## src/rtl/pend_enc32.sv

```systemverilog
// pend_enc32 -- pending-bit priority encoder.
//
// Collects multi-hot request pulses into a pending vector P and presents
// one pending index at a time on a valid/ready output. It does the reverse
// of a register-select decoder.
//
// Ports:
//   clk         rising-edge clock
//   reset       synchronous, active-high reset
//   req_in      [31:0] request pulses; each set bit marks that index pending
//   out_ready   consumer accepts the presented index
//   out_valid   out_idx holds a valid pending index
//   out_idx     [4:0] binary index currently presented
//   pending     [31:0] registered pending vector P
//   pend_cnt    [5:0] registered popcount of P (0..32)
//   dup_err     sticky flag: a request hit an already-pending bit
//   dbg_state_o current FSM state (0 = IDLE, 1 = PRESENT)
//
// Handshake: an index transfers on any rising edge where out_valid and
// out_ready are both 1. out_valid, once raised, stays raised and out_idx
// stays stable until that transfer happens. out_ready is ignored while
// out_valid is 0.
module pend_enc32 #(
  parameter bit HI_FIRST = 1'b0  // 0: lowest pending index wins, 1: highest
) (
  input  logic        clk,
  input  logic        reset,
  input  logic [31:0] req_in,
  input  logic        out_ready,
  output logic        out_valid,
  output logic [4:0]  out_idx,
  output logic [31:0] pending,
  output logic [5:0]  pend_cnt,
  output logic        dup_err,
  output logic        dbg_state_o
);

  typedef enum logic {
    IDLE    = 1'b0,
    PRESENT = 1'b1
  } state_t;

  state_t      state_q;
  logic [31:0] p_q;
  logic [31:0] p_d;
  logic [4:0]  idx_q;
  logic [5:0]  cnt_q;
  logic        dup_q;

  logic        acc;
  logic [31:0] acc_mask;
  logic        dup_hit;

  // Priority encode. The loop direction decides which set bit assigns last,
  // and therefore which one wins.
  function automatic logic [4:0] enc(input logic [31:0] v);
    logic [4:0] r;
    r = '0;
    if (HI_FIRST) begin
      for (int i = 0; i < 32; i++) begin
        if (v[i]) r = 5'(i);
      end
    end else begin
      for (int i = 31; i >= 0; i--) begin
        if (v[i]) r = 5'(i);
      end
    end
    return r;
  endfunction

  function automatic logic [5:0] popcnt(input logic [31:0] v);
    logic [5:0] c;
    c = '0;
    for (int i = 0; i < 32; i++) begin
      c = c + {5'd0, v[i]};
    end
    return c;
  endfunction

  always_comb begin
    acc      = (state_q == PRESENT) && out_ready;
    acc_mask = acc ? (32'd1 << idx_q) : 32'd0;
    // The request OR comes after the accept clear. A request for the index
    // being accepted on the same edge therefore stays pending.
    p_d      = (p_q & ~acc_mask) | req_in;
    // A bit that is being accepted on this edge is not a duplicate.
    dup_hit  = |(req_in & p_q & ~acc_mask);
  end

  always_ff @(posedge clk) begin
    if (reset) begin
      state_q <= IDLE;
      p_q     <= '0;
      idx_q   <= '0;
      cnt_q   <= '0;
      dup_q   <= 1'b0;
    end else begin
      p_q   <= p_d;
      cnt_q <= popcnt(p_d);
      if (dup_hit) dup_q <= 1'b1;
      case (state_q)
        IDLE: begin
          if (|p_d) begin
            idx_q   <= enc(p_d);
            state_q <= PRESENT;
          end
        end
        PRESENT: begin
          // Hold steady until accepted. On the accept edge, the next index
          // comes from P_next so that back-to-back transfers have no bubble.
          if (acc) begin
            if (|p_d) idx_q <= enc(p_d);
            else      state_q <= IDLE;
          end
        end
        default: state_q <= IDLE;
      endcase
    end
  end

  assign out_valid   = (state_q == PRESENT);
  assign out_idx     = idx_q;
  assign pending     = p_q;
  assign pend_cnt    = cnt_q;
  assign dup_err     = dup_q;
  assign dbg_state_o = state_q;

endmodule

```

## config.mk

```make
export PLATFORM = asap7
export DESIGN_NAME = pend_enc32
export DESIGN_NICKNAME = d
export VERILOG_FILES = /design/src/rtl/pend_enc32.sv
export SDC_FILE = /design/constraint.sdc
export NUM_CORES = 1
export LEC_CHECK = 0
export BUFFER_PORTS_ARGS = -buffer_cell BUFx2_ASAP7_75t_R
export CAP_MARGIN = 5
export CORE_AREA = 0.8 0.8 11.6 11.8
export CORNER = WC
export DETAILED_ROUTE_END_ITERATION = 6
export DIE_AREA = 0 0 12.4 12.6
export GPL_TIMING_DRIVEN = 0
export PLACE_DENSITY = 0.71
export SYNTH_ARGS = -nofsm -noshare
export SYNTH_HDL_FRONTEND = slang
export SYNTH_SLANG_ARGS = --single-unit
```

## constraint.sdc

```tcl
# times in ps, capacitances in fF
create_clock -name clk -period 3610 [get_ports clk]
set_input_delay 722 -clock clk [delete_from_list [all_inputs] [get_ports clk]]
set_output_delay 722 -clock clk [all_outputs]
set_load 0.5 [all_outputs]
```

# Yosys cells after proc, flatten, opt, wreduce, memory -nomap -nowiden
# Cells that the tools add are included.
# totals
register_bits	45
in_bits	35
out_inout_bits	46
elab_cells	86
# classes
add_sub_neg	31
eq_ne	1
shift	1
mux	39
n_bitwise	6
reduce_logical	3
# ops
operator	n
two-way mux 5 bit	34
adder 6 x 1 -> 6 bit	26
AND 32 bit	3
OR reduction 32 bit	2
two-way mux 32 bit	1
inverter 32 bit	1
bitwise OR 32 bit	1
<< shifter 1 x 5 -> 32 bit (first input constant)	1
case mux 5 bit (2 select lines)	1
adder 5 x 1 -> 6 bit	1
adder 4 x 1 -> 5 bit	1
adder 3 x 1 -> 4 bit	1
adder 2 x 1 -> 3 bit	1
adder 1 x 1 -> 2 bit	1
two-way mux 1 bit	2
!= test 2 x 1 -> 1 bit (second input constant)	1
case mux 1 bit (2 select lines)	1
logical AND 1 bit	1
inverter 1 bit	1

# Logic depth before layout (Yosys ltp)
# depth
ltp_word	40
ltp_mapped	22
ltp_nobuf	21

# Least setup slack after synthesis
# OpenSTA, ideal clock, no wires.
# synth_timing
path_kind	input-to-reg
startpoint	input port out_ready
endpoint	register cnt_q[3] (netlist: pend_cnt[3])
setup_ps	28.1
t_arrival_ps	1816.5
required_time_ps	3581.9
slack_ps	1765.3
cell_stages	17
path_cell_list	AND4x1 BUFx2 AO21x1 AND2x2 FAx1 FAx1 FAx1 FAx1 FAx1 INVx1 FAx1 AND2x2 FAx1 FAx1 XNOR2x2 XNOR2x2 AND2x2
# synth_between
elab_chain_cells	36
# synth_rtl
element	line	rtl
start, declared	29	input logic out_ready,
logical AND 1 bit (*)	81	acc = (state_q == PRESENT) && out_ready;
two-way mux 32 bit (*)	82	acc_mask = acc ? (32'd1 << idx_q) : 32'd0;
inverter 32 bit (*)	85	p_d = (p_q & ~acc_mask) | req_in;
AND 32 bit (*)	85	
bitwise OR 32 bit (*)	85	
adder 1 x 1 -> 2 bit	75	c = c + {5'd0, v[i]};
adder 2 x 1 -> 3 bit	75	
adder 3 x 1 -> 4 bit	75	
adder 4 x 1 -> 5 bit	75	
adder 5 x 1 -> 6 bit	75	
adder 6 x 1 -> 6 bit (25 in series)	75	
adder 6 x 1 -> 6 bit (*)	75	
end signal, assigned	99	cnt_q <= popcnt(p_d);
end, declared	47	logic [5:0] cnt_q;
# Every way passes the cells marked *; elsewhere a longest branch is shown, timed or not.
# A chain may end at the register's enable or synchronous reset.

# Worst setup path after layout
# Ends and elaborated chain as after synthesis.

==> summary.md <==
| Metric | Value |
|---|---|
| Final core occ | `51.5%` |
| Routed WL per cell | `2.21 um` |
| Worst setup path category | `in -> reg` |
| Placed Area | `58.8 sq um` |
| Critical-path maximum fanout | `10` |
| R2R setup slack | `2227 ps` |
| Vias | `4287` |
| Hold Buf Count CTS | `0` |
| Final Hold Vio Count | `0` |
| Combinational family with the most area after synthesis | `simple AND/OR/NAND/NOR gates` |
| Final Cell Area | `59.7 sq um` |
| Yosys warns | `1` |
| Min-Delay Startpoint | `out_idx[0]$_SDFFE_PP0P_` |
| Ports | `81` |
| Total negative slack | `0 ps` |
| RR Startpoint | `out_idx[4]$_SDFFE_PP0P_` |
| Row cnt | `40` |
| Via density | `7.16` |
| Compound-gate portion of the synthesized area | `20.6%` |
| Worst path bufs/invs | `3` |
| Req. time, crit path | `3675 ps` |
| Initial core utilization | `43.7%` |
| Crit-path cells | `BUFx2 > AND4x1 > BUFx2 > AO21x1 > AND2x2 > FAx1 > FAx1 > FAx1 > FAx1 > FAx1 > INVx1 > FAx1 > AND2x2 > FAx1 > FAx1 > XNOR2x2 > XNOR2x2 > AND2x2` |
| Max Cap Violations | `0` |
| Logic pwr share | `65.4%` |
| Clock Power Share | `11.6%` |
| Nets | `578` |
| FF-to-FF path depth | `18` |
| Post-Layout Cell Count | `599` |
| Post-synth top flop | `DFFHQNx1` |
| Clock Skew | `5.61 ps` |
| Data arrival time of the worst path | `1959 ps` |
| Switching power | `0.0000244 W` |
| Synth Instances | `432` |
| Die area | `156 sq um` |
| Post-CTS setup buffer count | `0` |
| Worst-path clk slew | `43 ps` |
| Resized Gates After CTS | `0` |
| Worst slew pin tran | `142 ps` |
| Commonest cells in the netlist | `83 x INVx1, 45 x DFFHQNx1, 33 x AND2x2, 27 x AO21x1` |
| Drt first-iter violations | `112` |
| Crit path max-delay family | `adder cells` |
| Switching Fraction | `37.6%` |
| Asr flop ratio synth | `0%` |
| Share of cells above drive strength 1 | `39.1%` |
| Post-synthesis xor/xnor area fraction | `2.53%` |
| Global-route wire length before repair | `2030 um` |
| Sequential-to-total area share from yosys stat | `25.9%` |
| Root buffer cell | `BUFx4` |
| Clock buffer depth | `2` |
| Syn Area/Cell | `0.117 sq um` |
| Sequential power share | `23.0%` |
| Worst-Skew Late Latency | `84 ps` |
| CP max stage delay | `123 ps` |
| Worst vdd ir | `0.000511 V` |
| Dpl hpwl | `1110 um` |
| Number of routed nets with antenna violations | `0` |
| Fill count | `631` |
| Hold EP | `out_idx[0]$_SDFFE_PP0P_` |
| Gr ovfl total | `0` |
| Critical Path Source Type | `input pin` |
| Cell Area, Synth | `50.7 sq um` |
| Min Hold Slack | `115 ps` |
| Fin crit share | `52.5%` |
| Routed WL | `1330 um` |
| Remaining DRCs | `0` |
| Most frequent cell after synthesis | `INVx1` |
| Min-delay worst type | `reg -> reg` |
| Pwr per Cell Area | `1080 nW/um^2` |
| Final Slew Violations | `0` |
| Placed instance count | `591` |
| Simple-Gate Fraction of Synth Area | `28.5%` |
| Largest net degree at the start of global routing | `15` |
| Die X | `12.4 um` |
| Number of global-route vias before repair | `3992` |
| Leading area contributor after synthesis | `DFFHQNx1` |
| Pleak | `624 nW` |
| Multi-input logic area | `31.6 sq um` |
| # diodes | `0` |
| Cell count of the worst hold path | `2` |
| Slew HR | `55.5%` |
| RSZ-0062 raised after global routing | `no` |
| Number of buffers created by CTS | `5` |
| Routability Congestion | `0.629` |
| Die height | `12.6 um` |
| Input/output buffers | `79` |
| H-tree Lvls | `2` |
| CTS tree | `done` |
| Post-synthesis register bit count | `45` |
| Cell mode on critical path | `FAx1` |
| Core region area | `116 sq um` |
| Synth unique cells | `44` |
| Period minus WS final | `1894 ps` |
| P&R area growth vs syn | `17.8%` |
| Adder-cell area share of the yosys netlist | `10.6%` |
| GR Util All Layers | `10.3%` |
| Int Power | `0.0000397 W` |
| Ranking of synthesized cells by area | `DFFHQNx1 26%, FAx1 10%, INVx1 7.2%, AND2x2 5.7%, AOI21x1 5.1%` |
| Syn_nets | `492` |
| Outcome | `complete, no violations` |
| Num Clock Sinks | `45` |
| Yosys top cell area share | `25.9%` |
| Final Setup Violations | `0` |
| Setup crit end kind | `flip-flop` |
| Sequential cell area | `13.1 sq um` |
| Fmax | `528 MHz` |
| First-pass iteration count of the detailed router | `4` |
| CP max stage cell | `FAx1` |
| Reg-to-Reg End | `pend_cnt[3]$_SDFF_PP0_` |
## worst min-delay path, cell delays in order, from the launching register on
cell,delay (ps)
DFFHQNx1,82
BUFx6f,34
AOI221x1,24
## cells in the final DEF, fill, tap and decap left out, drive strengths merged, types with 12 or more instances in the layout
cell      n
NOR2     25
AND2     33
INV      90
OR4      14
AO21     27
AND3     13
FA       25
AOI21    22
OR2      17
DFFHQN   45
BUF     108
OR5      12
## how the worst max path moves through the flow
stage                     startpoint                endpoint  cells after the start
final                      out_ready  pend_cnt[3]$_SDFF_PP0_                     18
after CTS                  out_ready  pend_cnt[3]$_SDFF_PP0_                     18
after floorplan            out_ready  pend_cnt[3]$_SDFF_PP0_                     17
after detailed placement   out_ready  pend_cnt[3]$_SDFF_PP0_                     18
after global placement     out_ready  pend_cnt[3]$_SDFF_PP0_                     18
after global routing       out_ready  pend_cnt[3]$_SDFF_PP0_                     18
## through the flow
stage | power, W | setup slack (ps)
2_1_floorplan | 0.0000526 | 1765
3_3_place_gp | 0.0000576 | 1634
3_5_place_dp | 0.0000577 | 1618
4_1_cts | 0.0000652 | 1706
5_1_grt | 0.0000675 | 1653
6_report | 0.0000647 | 1716
## power groups by stage
| stage | Sequential, W | Combinational (W) | Clock [W] |
|---|---|---|---|
| after floorplan | 0.0000152 | 0.0000374 | 0 |
| after global placement | 0.0000153 | 0.0000422 | 0 |
| after detailed placement | 0.0000153 | 0.0000424 | 0 |
| after CTS | 0.0000149 | 0.0000428 | 0.00000754 |
| after global routing | 0.0000149 | 0.0000447 | 0.00000787 |
| final | 0.0000149 | 0.0000424 | 0.00000750 |
## routing by layer
layer / vias up / GRT usage [%] / wire length [um]
M1: 1570 / - / -
M2: 2319 / 25.1 / 483
M3: 350 / 20.8 / 635
M4: 48 / 2.67 / 172
M5: 0 / 1.91 / 33
M6: 0 / 0 / 0
M7: - / 0 / 0
## logic make-up (layout without fill, tap and decap cells)
| kind of cell | count (synthesis) | count (layout) |
|---|---|---|
| xor gates and xnor gates | 8 | 8 |
| adders and majority gates | 27 | 27 |
| AOI/OAI and AO/OA | 91 | 91 |
| and+or+nand+nor | 150 | 150 |
| DFF | 45 | 45 |
| buffers and inverters | 111 | 198 |
## state kept, by name, summed over array words and instances (netlist names)
register / cells
pending: 32
pend_cnt: 6
dbg_state_o: 1
dup_err: 1
out_idx: 5
## cell type report
type | count | area share (%)
Multi-Input combinational cell | 276 | 52.8
Timing Repair Buffer | 79 | 9.64
Clock inverter | 1 | 0.171
Clock buffer | 7 | 1.39
Sequential cell | 45 | 22.0
Tap cell | 80 | 3.91
Buffer | 22 | 3.42
Inverter | 89 | 6.69
No activity file was read; power rests on OpenSTA's default activity.
